## src/rtl/gray_to_bin_tracker.sv

```systemverilog
// Read-side decoder for a Gray count from a foreign clock domain. The count is
// synchronized, converted to binary, and each change is classified as a step or an error.
module gray_to_bin_tracker #(
    parameter int WIDTH       = 4,
    parameter int SYNC_STAGES = 2
) (
    input  logic             clk,
    input  logic             rst,
    input  logic [WIDTH-1:0] gray_in,
    input  logic             err_clr,
    output logic [WIDTH-1:0] bin_out,
    output logic             ready,
    output logic             step_valid,
    output logic             dir_up,
    output logic             err,
    output logic             err_sticky
);

    localparam int CW = $clog2(SYNC_STAGES + 1);
    localparam logic [CW-1:0] FILL_MAX = CW'(SYNC_STAGES);

    logic [WIDTH-1:0] sync_q [SYNC_STAGES];
    logic [WIDTH-1:0] g_cur;
    logic [WIDTH-1:0] g_prev;
    logic [WIDTH-1:0] bin_cur;
    logic [WIDTH-1:0] bin_next;
    logic [WIDTH-1:0] diff;
    logic [CW-1:0]    fill;
    logic             single;
    logic             multi;

    function automatic logic [WIDTH-1:0] g2b(input logic [WIDTH-1:0] g);
        logic [WIDTH-1:0] b;
        b[WIDTH-1] = g[WIDTH-1];
        for (int i = WIDTH - 2; i >= 0; i--) begin
            b[i] = b[i+1] ^ g[i];
        end
        return b;
    endfunction

    assign g_cur    = sync_q[SYNC_STAGES-1];
    assign bin_cur  = g2b(g_cur);
    assign bin_next = g2b(g_prev) + 1'b1;
    assign diff     = g_cur ^ g_prev;
    // A non-zero power of two means exactly one Gray bit moved.
    assign single   = (diff != '0) && ((diff & (diff - 1'b1)) == '0);
    assign multi    = (diff != '0) && !single;

    always_ff @(posedge clk or posedge rst) begin
        if (rst) begin
            for (int i = 0; i < SYNC_STAGES; i++) begin
                sync_q[i] <= '0;
            end
        end else begin
            sync_q[0] <= gray_in;
            for (int i = 1; i < SYNC_STAGES; i++) begin
                sync_q[i] <= sync_q[i-1];
            end
        end
    end

    // ready rises one edge after the fill counter saturates, once the chain holds real samples.
    always_ff @(posedge clk or posedge rst) begin
        if (rst) begin
            fill  <= '0;
            ready <= 1'b0;
        end else begin
            if (fill != FILL_MAX) begin
                fill <= fill + 1'b1;
            end
            if (fill == FILL_MAX) begin
                ready <= 1'b1;
            end
        end
    end

    always_ff @(posedge clk or posedge rst) begin
        if (rst) begin
            g_prev     <= '0;
            bin_out    <= '0;
            step_valid <= 1'b0;
            dir_up     <= 1'b0;
            err        <= 1'b0;
            err_sticky <= 1'b0;
        end else begin
            bin_out <= bin_cur;
            g_prev  <= g_cur;
            if (ready) begin
                step_valid <= single;
                err        <= multi;
                if (single) begin
                    dir_up <= (bin_cur == bin_next);
                end
            end else begin
                step_valid <= 1'b0;
                err        <= 1'b0;
            end
            // A fresh error wins over a simultaneous clear request.
            if (ready && multi) begin
                err_sticky <= 1'b1;
            end else if (err_clr) begin
                err_sticky <= 1'b0;
            end
        end
    end

endmodule

```

## config.mk

```make
export PLATFORM = ihp-sg13g2
export DESIGN_NAME = gray_to_bin_tracker
export DESIGN_NICKNAME = d
export VERILOG_FILES = /design/src/rtl/gray_to_bin_tracker.sv
export SDC_FILE = /design/constraint.sdc
export NUM_CORES = 1
export LEC_CHECK = 0
export BUFFER_PORTS_ARGS = -buffer_cell sg13g2_buf_2
export CORE_ASPECT_RATIO = 1.2
export CORE_UTILIZATION = 30
export DETAILED_ROUTE_END_ITERATION = 12
export PLACE_DENSITY_LB_ADDON = 0.08
export SLEW_MARGIN = 20
export SYNTH_ARGS = -nofsm -noshare
export SYNTH_HDL_FRONTEND = slang
export SYNTH_SLANG_ARGS = --single-unit
export TNS_END_PERCENT = 100
```

## constraint.sdc

```tcl
create_clock -name clk -period 1.15 [get_ports clk]
set_input_delay 0.115 -clock clk [delete_from_list [all_inputs] [get_ports clk]]
set_output_delay 0.115 -clock clk [all_outputs]
set_load 0.005 [all_outputs]
```

## ihp-sg13g2_excerpts/config.mk

```make
# Some lines of ihp-sg13g2/config.mk
# A value set with ?= is a default, which the design's own settings replace.
export DONT_USE_CELLS += \
sg13g2_lgcp_1 \
sg13g2_sighold \
sg13g2_slgcp_1 \
sg13g2_dfrbp_2
export IO_PLACER_V ?= Metal2
export IO_PLACER_H ?= Metal3
export CORE_MARGIN ?= 17.5
export PLACE_DENSITY ?= 0.65
export MIN_ROUTING_LAYER    ?= Metal2
export MAX_ROUTING_LAYER    ?= Metal5
```

## ihp-sg13g2_excerpts/tech.lef

```lef
# Some lines of ihp-sg13g2/lef/sg13g2_tech.lef
LAYER Metal1
  TYPE ROUTING ;
  DIRECTION HORIZONTAL ;
  PITCH 0.42 ;
  WIDTH 0.16 ;
END Metal1
LAYER Metal2
  TYPE ROUTING ;
  DIRECTION VERTICAL ;
  PITCH 0.48 ;
  WIDTH 0.20 ;
END Metal2
LAYER Metal3
  TYPE ROUTING ;
  DIRECTION HORIZONTAL ;
  PITCH 0.42 ;
  WIDTH 0.20 ;
END Metal3
LAYER Metal4
  TYPE ROUTING ;
  DIRECTION VERTICAL ;
  PITCH 0.48 ;
  WIDTH 0.20 ;
END Metal4
LAYER Metal5
  TYPE ROUTING ;
  DIRECTION HORIZONTAL ;
  PITCH 0.42 ;
  WIDTH 0.20 ;
END Metal5
# Some lines of ihp-sg13g2/lef/sg13g2_stdcell.lef
SITE CoreSite
  CLASS CORE ;
  SIZE 0.48 BY 3.78 ;
END CoreSite
```

## ihp-sg13g2_excerpts/setRC.tcl

```tcl
# Some lines of ihp-sg13g2/setRC.tcl
# kohm/um and pF/um, for estimates until the routed wires are extracted.
set_layer_rc -layer Metal2 -resistance 2.53519E-03 -capacitance 1.69121E-04
set_layer_rc -layer Metal3 -resistance 1.54329E-03 -capacitance 1.82832E-04
set_layer_rc -layer Metal4 -resistance 6.31424E-04 -capacitance 1.66454E-04
set_layer_rc -layer Metal5 -resistance 6.84051E-04 -capacitance 8.57431E-05
set_wire_rc -signal -resistance 2.07259E-03 -capacitance 1.73072E-04
set_wire_rc -clock -resistance 2.48603E-03 -capacitance 1.44812E-04
```

## ihp-sg13g2_excerpts/cells.lib

```liberty
/* Parts of the Liberty data used for synthesis and timing (excerpt, values as in the source).
   Cells: for some kinds of gate, the type with the most total area after synthesis of run 1. It
   also covers part of the worst setup path after synthesis of run 1. Some of that path's arcs have
   their delay table, with only the index points near the path's slews and loads. Further tables are
   examples, with their first few index points only. Other cells, attributes and tables are omitted.
   */
/* ihp-sg13g2/lib/sg13g2_stdcell_typ_1p20V_25C.lib */
library (sg13g2_stdcell_typ_1p20V_25C) {
  delay_model : table_lookup;
  capacitive_load_unit (1,pf);
  leakage_power_unit : "1pW";
  time_unit : "1ns";
  voltage_unit : "1V";
  nom_temperature : 25;
  nom_voltage : 1.2;
  operating_conditions (sg13g2_stdcell_typ_1p20V_25C) {
    process : 1;
    temperature : 25;
    voltage : 1.2;
  }
  power_lut_template (POWER_7x7ds1) {
    variable_1 : input_transition_time;
    variable_2 : total_output_net_capacitance;
  }
  lu_table_template (TIMING_DELAY_7x7ds1) {
    variable_1 : input_net_transition;
    variable_2 : total_output_net_capacitance;
  }
  power_lut_template (passive_POWER_7x1ds1) {
    variable_1 : input_transition_time;
  }
  cell (sg13g2_dfrbpq_1) {
    area : 48.9888;
    cell_leakage_power : 510.516;
    pin (Q) {
      direction : "output";
      function : "IQ";
      timing () {
        related_pin : "CLK";
        timing_sense : non_unate;
        timing_type : rising_edge;
        cell_rise (TIMING_DELAY_7x7ds1) {
          index_1 ("0.0186, 0.0966");
          index_2 ("0.001, 0.0234, 0.039");
          values ( \
            "0.156312, 0.221556, 0.264872", \
            "0.193883, 0.259702, 0.303134" \
          );
        }
      }
    }
    pin (CLK) {
      direction : "input";
      capacitance : 0.00276968;
      internal_power () {
        rise_power (passive_POWER_7x1ds1) {
          index_1 ("0.0186, 0.0966");
          values ( \
            "0.0110468, 0.0106605" \
          );
        }
      }
    }
    pin (D) {
      direction : "input";
      capacitance : 0.00141962;
    }
    pin (RESET_B) {
      direction : "input";
      capacitance : 0.00508666;
    }
    ff (IQ,IQN) {
      clear : "RESET_B'";
      clocked_on : "CLK";
      next_state : "D";
    }
  }
  cell (sg13g2_nand2b_1) {
    area : 9.072;
    cell_leakage_power : 128.618;
    pin (Y) {
      direction : "output";
      function : "!(!A_N*B)";
    }
    pin (A_N) {
      direction : "input";
      capacitance : 0.00224218;
    }
    pin (B) {
      direction : "input";
      capacitance : 0.00302537;
    }
  }
  cell (sg13g2_nor3_1) {
    area : 9.072;
    pin (Y) {
      direction : "output";
      function : "!(A+B+C)";
      timing () {
        related_pin : "C";
        timing_sense : negative_unate;
        timing_type : combinational;
        cell_fall (TIMING_DELAY_7x7ds1) {
          index_1 ("0.0186, 0.0966");
          index_2 ("0.001, 0.0234, 0.039");
          values ( \
            "0.0238641, 0.073307, 0.106512", \
            "0.0474234, 0.119443, 0.155677" \
          );
        }
      }
    }
    pin (A) {
      direction : "input";
      capacitance : 0.00301098;
    }
    pin (B) {
      direction : "input";
      capacitance : 0.00302226;
    }
    pin (C) {
      direction : "input";
      capacitance : 0.00289876;
    }
  }
  cell (sg13g2_o21ai_1) {
    area : 9.072;
    cell_leakage_power : 126.64;
    pin (Y) {
      direction : "output";
      function : "!((A1+A2)*B1)";
      timing () {
        related_pin : "A1";
        timing_sense : negative_unate;
        timing_type : combinational;
        cell_rise (TIMING_DELAY_7x7ds1) {
          index_1 ("0.0186, 0.0966");
          index_2 ("0.001, 0.0234");
          values ( \
            "0.0668415, 0.223627", \
            "0.0953483, 0.256032" \
          );
        }
      }
    }
    pin (A1) {
      direction : "input";
      capacitance : 0.00337155;
    }
    pin (A2) {
      direction : "input";
      capacitance : 0.0033406;
    }
    pin (B1) {
      direction : "input";
      capacitance : 0.00320963;
    }
  }
  cell (sg13g2_xnor2_1) {
    area : 14.5152;
    pin (Y) {
      direction : "output";
      function : "!(A^B)";
      timing () {
        related_pin : "A";
        timing_sense : non_unate;
        timing_type : combinational;
        cell_rise (TIMING_DELAY_7x7ds1) {
          index_1 ("0.0966, 0.174");
          index_2 ("0.001, 0.0234, 0.039");
          values ( \
            "0.0819378, 0.218583, 0.308879", \
            "0.0990472, 0.246367, 0.337443" \
          );
        }
      }
    }
    pin (A) {
      direction : "input";
      capacitance : 0.00562179;
    }
    pin (B) {
      direction : "input";
      capacitance : 0.00508831;
    }
  }
  cell (sg13g2_xor2_1) {
    area : 14.5152;
    cell_leakage_power : 184.817;
    pin (X) {
      direction : "output";
      function : "(A^B)";
      internal_power () {
        related_pin : "B";
        rise_power (POWER_7x7ds1) {
          index_1 ("0.0186, 0.0966, 0.174");
          index_2 ("0.001, 0.0234");
          values ( \
            "0.00742155, 0.00698425", \
            "0.00669373, 0.00663575", \
            "0.00653117, 0.00655329" \
          );
        }
      }
    }
    pin (A) {
      direction : "input";
      capacitance : 0.00574527;
    }
    pin (B) {
      direction : "input";
      capacitance : 0.00513561;
    }
  }
}
```

==> Cells and area after synthesis of run 1, for the excerpt's cell types <==
{ "synth_cell_usage": {"columns": ["cell_type", "count", "total_area_um2"], "rows": [
  ["dfrbpq_1", 22, 1077.8],
  ["xor2_1", 7, 101.6],
  ["xnor2_1", 5, 72.6],
  ["nand2b_1", 6, 54.4],
  ["o21ai_1", 6, 54.4],
  ["nor3_1", 3, 27.2],
  ["other types (15)", 28, 284.8],
  ["total", 77, 1672.8]
]} }

==> Cell delays on the worst setup path before layout of run 1 <==
Ideal clock, no wire load.
{ "synth_launch": {"path_kind": "register to register", "launch_clock_arrival_ns": 0.0000} }
{ "synth_path_arcs": {"columns": ["cell_type", "pins", "edge_in_out", "in_slew_ns", "load_cap_pF", "cell_delay_ns"], "rows": [
  ["dfrbpq_1", "CLK->Q", "rise->rise", 0.0000, 0.0298, 0.2301],
  ["xnor2_1", "A->Y", "rise->rise", 0.1286, 0.0117, 0.1566],
  ["xnor2_1", "B->Y", "rise->rise", 0.1330, 0.0030, 0.1164],
  ["nor3_1", "C->Y", "rise->fall", 0.0738, 0.0033, 0.0472],
  ["o21ai_1", "A1->Y", "fall->rise", 0.0434, 0.0080, 0.1254],
  ["mux2_1", "S->X", "rise->fall", 0.1171, 0.0014, 0.1789]
]} }
{ "synth_path_end": {"arrival_time_ns": 0.8546, "required_time_ns": 1.0280, "slack_ns": 0.1733} }

==> summary.md, run 1 <==
| Metric | Value |
|---|---|
| Status | `completed` |
| DR iter-0 viols | `21` |
| Vias per cell | `5.30` |
| Yosys top cell area share | `0.644` |
| Highest routed layer | `Metal4` |
| Share of cells above drive strength 1 | `0.200` |
| Pins over their fanout limit | `0` |
| Peak supply drop | `4340 uV` |
| First-pass GRT wire length | `3.49 mm` |
| Largest net degree at the start of global routing | `9` |
| MaxCap Viol Count | `0` |
| Detailed Route WL | `2.16 mm` |
| Actual slew at the worst max-slew pin | `0.230 ns` |
| Clock Skews | `0.00168 ns` |
| Initial Util | `0.311` |
| Worst setup SP type | `register` |
| Final min period | `1.07 ns` |
| Sw Share | `0.154` |
| Die area | `12100 um2` |
| Antenna-violating nets left | `0` |
| Metal2 WL | `1.30 mm` |
| Die Y | `117 um` |
| Sequential group share of total power | `0.705` |
| Clk network pwr share | `0.210` |
| Detailed-router iteration count before antenna repair | `2` |
| Skew-Pair Late Insertion Delay | `0.19 ns` |
| Ant. Diodes | `0` |
| CTS tree | `built` |
| Nets | `112` |
| Top post-synthesis cells by area | `dfrbpq_1, xor2_1, xnor2_1` |
| Post-Syn Area per Cell | `21.7 um2` |
| # fillers | `346` |
| Cell taking the most area after synthesis | `dfrbpq_1` |
| Crit end category | `register` |
| GPL Wtd Cong | `0.455` |
| Relative slew slack | `0.908` |
| Register bit total from synthesis | `22` |
| Max FO, Critical Path | `8` |
| Die X | `103 um` |
| LEAKAGE | `0.223 uW` |
| Total number of vias | `557` |
| Metal4 wire length | `8 um` |
| Yosys cell types | `21` |
| Req. time, crit path | `1.22 ns` |
| I/O Buffers | `15` |
| Num Clock Sinks | `22` |
| Pint | `1310 uW` |
| # DRC | `0` |
| Routed length on Metal3 | `855 um` |
| Synth Flop Type | `dfrbpq_1` |
| F_max | `934 MHz` |
| Dpl hpwl | `1.59 mm` |
| Pwr Density | `793 nW/um2` |
| Commonest non-fill, non-tap cell in the layout | `dfrbpq_1` |
| Switching pwr | `239 uW` |
| RSZ-0062 raised after global routing | `false` |
| Cts bufs inserted | `5` |
| Grt ovf | `0` |
| Leading cell types in the layout, fill and taps excluded | `dfrbpq_1, buf_2, xor2_1` |
| Final setup fails | `0` |
| Max H-tree Level | `2` |
| Gate Count Post-Synth | `77` |
| Setup TNS | `0 ns` |
| Yosys warnings | `1` |
| Worst hold path type | `in -> reg` |
| # rows | `21` |
| Tapcells | `0` |
| Seq/Total Area, Yosys | `0.644` |
| Final Hold Vio Count | `0` |
| Post-CTS Resized | `0` |
| Core box area | `5370 um2` |
| Comb pwr share | `0.085` |
| Arr. time, crit path | `1.14 ns` |
| Tcrit/Tclk final | `0.931` |
| Mapped cell area | `1670 um2` |
| Overall power | `1550 uW` |
| Clk buf depth | `2` |
| Crit Path Class | `reg -> reg` |
| Boundary Pins | `16` |
| Vias in the first global route | `543` |
| Initial antenna violation count | `0` |
| Synth-to-layout area growth | `16.7%` |
| Syn_nets | `84` |
| GRT Util Overall | `0.0282` |
| WL/cell | `20.6 um` |
| CTS root buf | `buf_4` |
| Clock-pin slew on the worst setup and hold paths | `0.04 ns` |
| Fin. max-slew vios | `0` |
## critical path, stage by stage, from the launching register on
cell,delay (ns)
dfrbpq_1,0.26
xor2_1,0.21
nand2b_1,0.11
a21oi_1,0.06
o21ai_1,0.13
mux2_1,0.18
## power by group through the flow
| stage | sequential (uW) | combinational, uW | clock (uW) |
|---|---|---|---|
| 4_1_cts | 1090 | 126 | 343 |
| 3_3_place_gp | 1100 | 124 | 0 |
| 6_report | 1090 | 132 | 325 |
| 2_1_floorplan | 1100 | 82.6 | 0 |
| 5_1_grt | 1100 | 148 | 368 |
| 3_5_place_dp | 1100 | 126 | 0 |
## routing by layer
| layer | vias up | GRT usage |
|---|---|---|
| Metal1 | 332 | - |
| Metal2 | 223 | 0.0777 |
| Metal3 | 2 | 0.0401 |
| Metal4 | 0 | 0 |
| Metal5 | - | 0 |
## sequential cells by signal (all words and copies together), names as in the netlist
signal / flops
ready: 1
step_valid: 1
err_sticky: 1
g_cur: 4
fill: 2
err: 1
bin_out: 4
g_prev: 3
dir_up: 1
sync_q: 4
## logic make-up after synthesis
| family | synth area share |
|---|---|
| buffers and inverters | 0.0358 |
| XOR/XNOR | 0.104 |
| multiplexers | 0.0217 |
| AO/OA/AOI/OAI | 0.0726 |
| AND/OR/NAND/NOR | 0.121 |
| flip-flops | 0.644 |
## timing repair
action	in CTS	in global routing
hold endpoints to repair	0	4
hold buffers	0	4
setup buffers	0	1
setup endpoints to repair	0	1
## worst paths after layout
check	start	end	slack [ns]	cells past startpoint
min in group asynchronous	rst	g_prev[0]	0.26	2
setup reg to reg	g_prev[2]	dir_up	0.08	5
setup / recovery	g_prev[2]	dir_up	0.08	5
hold / removal	err_clr	err_sticky	0.11	3
hold reg to reg	sync_q[7]	g_cur[3]	0.20	0
max in group asynchronous	rst	bin_out[0]	0.60	3
## cell type report
cell class / count / area [um2] / share of cell area
clock inverter: 2 / 10.9 / 0.00558
inverter: 2 / 10.9 / 0.00558
multi-input combinational: 49 / 535 / 0.274
clock buffer: 5 / 72.6 / 0.0372
sequential: 22 / 1080 / 0.552
timing repair buffer: 25 / 245 / 0.125
## metrics by stage
stage / instances / utilization / hold WS [ns] / setup WS [ns] / cell area [um2]
after global placement: 93 / 0.334 / 0.184 / 0.121 / 1800
after global routing: 105 / 0.363 / 0.102 / 0.000389 / 1950
after floorplan: 77 / - / 0.147 / 0.173 / 1670
final: 105 / 0.363 / 0.109 / 0.0798 / 1950
after CTS: 100 / 0.350 / 0.00263 / 0.0670 / 1880
after detailed placement: 93 / 0.334 / 0.184 / 0.0766 / 1800
## synth_stat cells, types with 2 or more instances
library cell and instances:
a21oi_1 3, a221oi_1 2, buf_2 2, dfrbpq_1 22
inv_1 2, mux2_1 2, nand2_1 3, nand2b_1 6
nand3_1 2, nor2_1 5, nor3_1 3, o21ai_1 6
xnor2_1 5, xor2_1 7
No activity file was read; power rests on OpenSTA's default activity.
==> run 2: changes to the inputs <==
- CELL_PAD_IN_SITES_DETAIL_PLACEMENT: not set -> 1
- CELL_PAD_IN_SITES_GLOBAL_PLACEMENT: not set -> 1
- CTS_CLUSTER_DIAMETER: not set -> 100
- REMOVE_ABC_BUFFERS: not set -> 1
==> summary.md, run 2 (synthesis gave the netlist of run 1 again) <==
| Metric | Value |
|---|---|
| Status | `completed (unchanged)` |
| CTS root buf | `buf_4 (unchanged)` |
| Final min period | `1.08 ns (was 1.07 ns)` |
| Cts bufs inserted | `5 (unchanged)` |
| Tapcells | `0 (unchanged)` |
| Vias in the first global route | `595 (was 543)` |
| CTS tree | `built (unchanged)` |
| Dpl hpwl | `1.77 mm (was 1.59 mm)` |
| Metal4 wire length | `0 um (was 8 um)` |
| R2R Setup Slk | `0.07 ns (was 0.08 ns)` |
| I/O Buffers | `15 (unchanged)` |
| Initial Util | `0.311 (unchanged)` |
| Post-DP Area | `1800 um2 (about the same)` |
| # DRC | `0 (unchanged)` |
| Clock Skews | `0.00296 ns (was 0.00168 ns)` |
| Crit Path Class | `reg -> reg (unchanged)` |
| First-pass GRT wire length | `3.78 mm (was 3.49 mm)` |
| R2r endpoint | `dir_up (unchanged)` |
| Vias per cell | `5.50 (was 5.30)` |
| Max H-tree Level | `2 (unchanged)` |
| Nets | `113 (was 112)` |
| Num Clock Sinks | `22 (unchanged)` |
| Actual slew at the worst max-slew pin | `0.238 ns (was 0.230 ns)` |
| Grt ovf | `0 (unchanged)` |
| DR iter-0 viols | `17 (was 21)` |
| Leading cell types in the layout, fill and taps excluded | `dfrbpq_1, buf_2, xor2_1, buf_1 (was dfrbpq_1, buf_2, xor2_1)` |
| Metal2 WL | `1.36 mm (was 1.30 mm)` |
| Peak supply drop | `3240 uV (was 4340 uV)` |
| Hold_ws | `0.109 ns (about the same)` |
| Initial antenna violation count | `0 (unchanged)` |
| Largest net degree at the start of global routing | `9 (unchanged)` |
| GRT Util Overall | `0.0306 (was 0.0282)` |
| Relative slew slack | `0.905 (was 0.908)` |
| CP max-delay cell | `dfrbpq_1 (unchanged)` |
| Detailed Route WL | `2.40 mm (was 2.16 mm)` |
| Worst hold path type | `in -> reg (unchanged)` |
| Fin. max-slew vios | `0 (unchanged)` |
| Core box area | `5370 um2 (unchanged)` |
| Antenna-violating nets left | `0 (unchanged)` |
| Crit path to | `dir_up (unchanged)` |
| CP Cell Sequence | `xor2_1, buf_1, nand2_1, a21oi_1, o21ai_1, mux2_1 (was xor2_1, nand2b_1, a21oi_1, o21ai_1, mux2_1)` |
| Worst setup SP type | `register (unchanged)` |
| Critical path origin | `g_prev[2] (unchanged)` |
| Boundary Pins | `16 (unchanged)` |
| F_max | `929 MHz (was 934 MHz)` |
| Cells on Worst Hold Path | `3 (unchanged)` |
| Clk buf depth | `2 (unchanged)` |
| Routed length on Metal3 | `1.04 mm (was 855 um)` |
| Pins over their fanout limit | `0 (unchanged)` |
| Commonest non-fill, non-tap cell in the layout | `dfrbpq_1 (unchanged)` |
| Top Family by Delay on Critical Path | `flip-flops (unchanged)` |
| Max FO, Critical Path | `8 (unchanged)` |
| Share of cells above drive strength 1 | `0.208 (was 0.200)` |
| Worst R2R Start | `g_prev[2] (unchanged)` |
| Skew-Pair Late Insertion Delay | `0.19 ns (about the same)` |
| Detailed-router iteration count before antenna repair | `4 (was 2)` |
| # rows | `21 (unchanged)` |
| Total number of vias | `583 (was 557)` |
| Tcrit/Tclk final | `0.936 (was 0.931)` |
| LEAKAGE | `0.215 uW (was 0.223 uW)` |
| Crit path largest cell delay | `0.27 ns (was 0.26 ns)` |
| Worst R2R Path Depth | `6 (was 5)` |
| Synth-to-layout area growth | `17.2% (was 16.7%)` |
| WL/cell | `22.6 um (was 20.6 um)` |
| Req. time, crit path | `1.22 ns (about the same)` |
| Die Y | `117 um (unchanged)` |
| Pwr Density | `794 nW/um2 (was 793 nW/um2)` |
| Overall power | `1560 uW (was 1550 uW)` |
| WP buf/inv | `1 (was 0)` |
| Ant. Diodes | `0 (unchanged)` |
| Arr. time, crit path | `1.15 ns (was 1.14 ns)` |
| Clock-pin slew on the worst setup and hold paths | `0.04 ns (about the same)` |
| Fin area | `1960 um2 (was 1950 um2)` |
| Crit end category | `register (unchanged)` |
| Crit path depth | `6 (was 5)` |
| MaxCap Viol Count | `0 (unchanged)` |
| GPL Wtd Cong | `0.459 (was 0.455)` |
| Die area | `12100 um2 (unchanged)` |
| Final Hold Vio Count | `0 (unchanged)` |
| Final setup fails | `0 (unchanged)` |
| Die X | `103 um (unchanged)` |
==> run 2: final cells by class <==
class                   count  area [um2]
clock inverters             2        10.9
flip-flops and latches     22        1080
fillers                   374        3410
multi-input cells          49         535
inverters                   2        10.9
clock buffers               5        72.6
repair buffers             26         252
==> run 2: metal layers <==
metal | GRT usage | share of wire | vias up
Metal3 | 0.0476 | 0.43 | 0
Metal1 | - | - | 332
Metal4 | 0 | 0 | 0
Metal2 | 0.0785 | 0.57 | 251
Metal5 | 0 | 0 | -
==> run 2: repair_timing <==
action | 4_1_cts | 5_1_grt
setup buffers | 0 | 1
hold buffers | 0 | 4
resized for setup | 0 | 1
setup endpoints to repair | 0 | 1
hold endpoints to repair | 0 | 4
==> run 2: worst register-to-register path: cells and delay by family, from the launching register on <==
kind	cells	stage delay, ns
AO/OA/AOI/OAI	2	0.19
XOR/XNOR	1	0.19
buffers and inverters	1	0.11
flip-flops	1	0.27
multiplexers	1	0.14
AND/OR/NAND/NOR	1	0.06
==> run 2: worst min-delay path by stage <==
stage | from | endpoint
floorplan | gray_in[0] | sync_q[4]
global placement | sync_q[4] | g_cur[0]
detailed placement | sync_q[4] | g_cur[0]
CTS | gray_in[2] | sync_q[6]
global route | err_clr | err_sticky
finish | err_clr | err_sticky
==> run 2: power breakdown <==
part / internal [uW] / total (uW) / switching, uW
sequential: 1070 / 1090 / 20.3
combinational: 74.5 / 137 / 62.9
clock: 165 / 330 / 164
total: 1310 / 1560 / 247
==> run 2: stage by stage <==
stage / utilization / worst slack, ns / TNS (ns) / std cells
finish: 0.365 / 0.0731 / 0 / 106
global route: 0.365 / -0.00638 / -0.00638 / 106
CTS: 0.351 / 0.0532 / 0 / 101
detailed placement: 0.336 / 0.0619 / 0 / 94
global placement: 0.336 / 0.103 / 0 / 94
floorplan: - / 0.160 / 0 / 73
==> run 3: changes to the inputs <==
- ABC_AREA: not set -> 1
==> summary.md, run 3 <==
| Metric | Value |
|---|---|
| Status | `completed (unchanged)` |
| FF+latch area | `1080 um2 (about the same)` |
| Max FO, Critical Path | `5 (was 8)` |
| Relative slew slack | `0.925 (was 0.905)` |
| CTS root buf | `buf_4 (unchanged)` |
| Gate Count Post-Synth | `78 (was 77)` |
| Metal4 wire length | `45 um (was 0 um)` |
| Cts bufs inserted | `5 (unchanged)` |
| Worst setup SP type | `register (unchanged)` |
| GPL Wtd Cong | `0.455 (was 0.459)` |
| Post-Syn Area per Cell | `20.8 um2 (was 21.7 um2)` |
| Crit end category | `register (unchanged)` |
| Synth-to-layout area growth | `18.5% (was 17.2%)` |
| # DRC | `0 (unchanged)` |
| Cells on Worst Hold Path | `2 (was 3)` |
| Vias per cell | `4.91 (was 5.50)` |
| Commonest non-fill, non-tap cell in the layout | `dfrbpq_1 (unchanged)` |
| Core box area | `5040 um2 (was 5370 um2)` |
| Arr. time, crit path | `1.03 ns (was 1.15 ns)` |
| Cell taking the most area after synthesis | `dfrbpq_1 (unchanged)` |
| Nets | `113 (unchanged)` |
| Yosys top cell area share | `0.663 (was 0.644)` |
| Req. time, crit path | `1.23 ns (was 1.22 ns)` |
| Setup TNS | `0 ns (unchanged)` |
| Skew-Pair Late Insertion Delay | `0.19 ns (about the same)` |
| Yosys cell types | `15 (was 21)` |
| Initial antenna violation count | `0 (unchanged)` |
| Final Hold Vio Count | `0 (unchanged)` |
| WL/cell | `21.6 um (was 22.6 um)` |
| Worst R2R Path Depth | `8 (was 6)` |
| Highest routed layer | `Metal4 (was Metal3)` |
| Initial Util | `0.322 (was 0.311)` |
| Metal2 WL | `1.25 mm (was 1.36 mm)` |
| Hold Startpoint | `err_clr (unchanged)` |
| Yosys warnings | `1 (unchanged)` |
| First-pass GRT wire length | `3.79 mm (was 3.78 mm)` |
| Routed length on Metal3 | `990 um (was 1.04 mm)` |
| Hold Crit Endpoint | `err_sticky (unchanged)` |
| Num Clock Sinks | `22 (unchanged)` |
| Leading cell types in the layout, fill and taps excluded | `dfrbpq_1, buf_2, nand2_1 (was dfrbpq_1, buf_2, xor2_1, buf_1)` |
| Synth cell count leaders | `dfrbpq_1, nand2_1, xnor2_1 (was dfrbpq_1, xor2_1, nand2b_1, o21ai_1)` |
| Largest net degree at the start of global routing | `8 (was 9)` |
| LEAKAGE | `0.197 uW (was 0.215 uW)` |
| # rows | `20 (was 21)` |
| Worst slack, placed | `0.184 ns (was 0.0619 ns)` |
| Clk buf depth | `2 (unchanged)` |
| Share of cells above drive strength 1 | `0.236 (was 0.208)` |
| Core Util, Final | `0.382 (was 0.365)` |
| Pwr Density | `803 nW/um2 (was 794 nW/um2)` |
| Grt ovf | `0 (unchanged)` |
| Seq/Total Area, Yosys | `0.663 (was 0.644)` |
| Die Y | `116 um (was 117 um)` |
| Worst R2R Start | `g_cur[3] (was g_prev[2])` |
| Footprint of the multi-input gates | `503 um2 (was 535 um2)` |
| Max H-tree Level | `2 (unchanged)` |
| Crit Path Class | `reg -> reg (unchanged)` |
| Pins over their fanout limit | `0 (unchanged)` |
| Fin. max-slew vios | `0 (unchanged)` |
| Synth Flop Type | `dfrbpq_1 (unchanged)` |
| Setup slack after layout | `0.195 ns (was 0.0731 ns)` |
| CP max-delay cell | `dfrbpq_1 (unchanged)` |
| CP Cell Sequence | `xnor2_1, nand2b_1, nand2_2, nand2_1, nand2_1, nor2_1, nand2_1, nand2_1 (was xor2_1, buf_1, nand2_1, a21oi_1, o21ai_1, mux2_1)` |
| Detailed Route WL | `2.29 mm (was 2.40 mm)` |
| Most used cell along the critical path | `nand2_1` |
| RSZ-0062 raised after global routing | `false` |
| R2r endpoint | `dir_up (unchanged)` |
| Top post-synthesis cells by area | `dfrbpq_1, xnor2_1, nand2_1 (was dfrbpq_1, xor2_1, xnor2_1)` |
| Detailed-router iteration count before antenna repair | `2 (was 4)` |
| CTS tree | `built (unchanged)` |
| Final min period | `0.955 ns (was 1.08 ns)` |
| Top Family by Delay on Critical Path | `simple AND/OR/NAND/NOR gates (was flip-flops)` |
| Clock-pin slew on the worst setup and hold paths | `0.04 ns (about the same)` |
| I/O Buffers | `15 (unchanged)` |
| Ant. Diodes | `0 (unchanged)` |
| Antenna-violating nets left | `0 (unchanged)` |
| Crit path largest cell delay | `0.25 ns (was 0.27 ns)` |
| Mapped cell area | `1630 um2 (was 1670 um2)` |
| WP buf/inv | `0 (was 1)` |
| # fillers | `355 (was 374)` |
| Vias in the first global route | `612 (was 595)` |
| DR iter-0 viols | `9 (was 17)` |
| Clock Skews | `0.00184 ns (was 0.00296 ns)` |
| R2R Setup Slk | `0.19 ns (was 0.07 ns)` |
| Final setup fails | `0 (unchanged)` |
| Actual slew at the worst max-slew pin | `0.189 ns (was 0.238 ns)` |
| Worst hold path type | `in -> reg (unchanged)` |
| Boundary Pins | `16 (unchanged)` |
| Register bit total from synthesis | `22 (unchanged)` |
| Die X | `102 um (was 103 um)` |
| Total number of vias | `520 (was 583)` |
| Die area | `11800 um2 (was 12100 um2)` |
| Tcrit/Tclk final | `0.831 (was 0.936)` |
| Post-CTS Resized | `0 (unchanged)` |
| F_max | `1050 MHz (was 929 MHz)` |
| Dpl hpwl | `1.73 mm (was 1.77 mm)` |
| MaxCap Viol Count | `0 (unchanged)` |
| GRT Util Overall | `0.0316 (was 0.0306)` |
| Most common cell in the netlist | `dfrbpq_1 (unchanged)` |
| Tapcells | `0 (unchanged)` |
| Peak supply drop | `3600 uV (was 3240 uV)` |
-- run 3: cell count changes after synthesis, sizes merged, moves of 2 or more --
cell,change
nand2,+13
inv,+5
o21ai,-5
xnor2,+5
buf,-3
nand2b,-3
nor3,-3
a21oi,-2
a221oi,-2
mux2,-2
-- run 3: cell families after synthesis --
family / Yosys count / synth area share
simple gates: 29 / 0.146
xor+xnor: 17 / 0.152
flops: 22 / 0.663
compound gates: 2 / 0.0112
buf+inv: 8 / 0.0279
-- run 3: how the worst max path moves through the flow --
stage / from / to / slack, ns / cells after the start
finish: g_cur[3] / dir_up / 0.19 / 8
global route: g_cur[3] / dir_up / 0.07 / 7
CTS: g_cur[3] / dir_up / 0.16 / 7
detailed placement: bin_out[3] / dir_up / 0.18 / 6
global placement: g_cur[3] / dir_up / 0.17 / 7
floorplan: bin_out[3] / dir_up / 0.32 / 6
-- run 3: layout make-up --
type                            count  area share
Inverter                            7      0.0198
Clock inverter                      2     0.00565
Timing Repair Buffer               22       0.117
Multi-Input combinational cell     48       0.261
Sequential cell                    22       0.559
Clock buffer                        5      0.0377
-- run 3: stage by stage --
step	hold WS (ns)	instances	instance area [um2]	power, uW
3_5_place_dp	0.185	95	1780	1230
6_report	0.0684	106	1930	1550
3_3_place_gp	0.185	95	1780	1220
4_1_cts	0.00103	102	1860	1560
5_1_grt	0.0498	106	1930	1620
2_1_floorplan	0.147	77	1620	1170
-- run 3: where the power goes --
part           switching [uW]  internal [uW]
combinational            64.0           70.4
clock                     164            165
sequential               20.3           1060
total                     248           1300
-- run 3: metal layers --
| layer | track usage | vias to the layer above |
|---|---|---|
| Metal1 | - | 311 |
| Metal2 | 0.0798 | 206 |
| Metal3 | 0.0504 | 3 |
| Metal4 | 0 | 0 |
| Metal5 | 0 | - |
-- run 3: timing repair --
action                                 4_1_cts  5_1_grt
hold buffers                                 0        4
endpoints found under the hold margin        0        4
setup buffers                                0        0
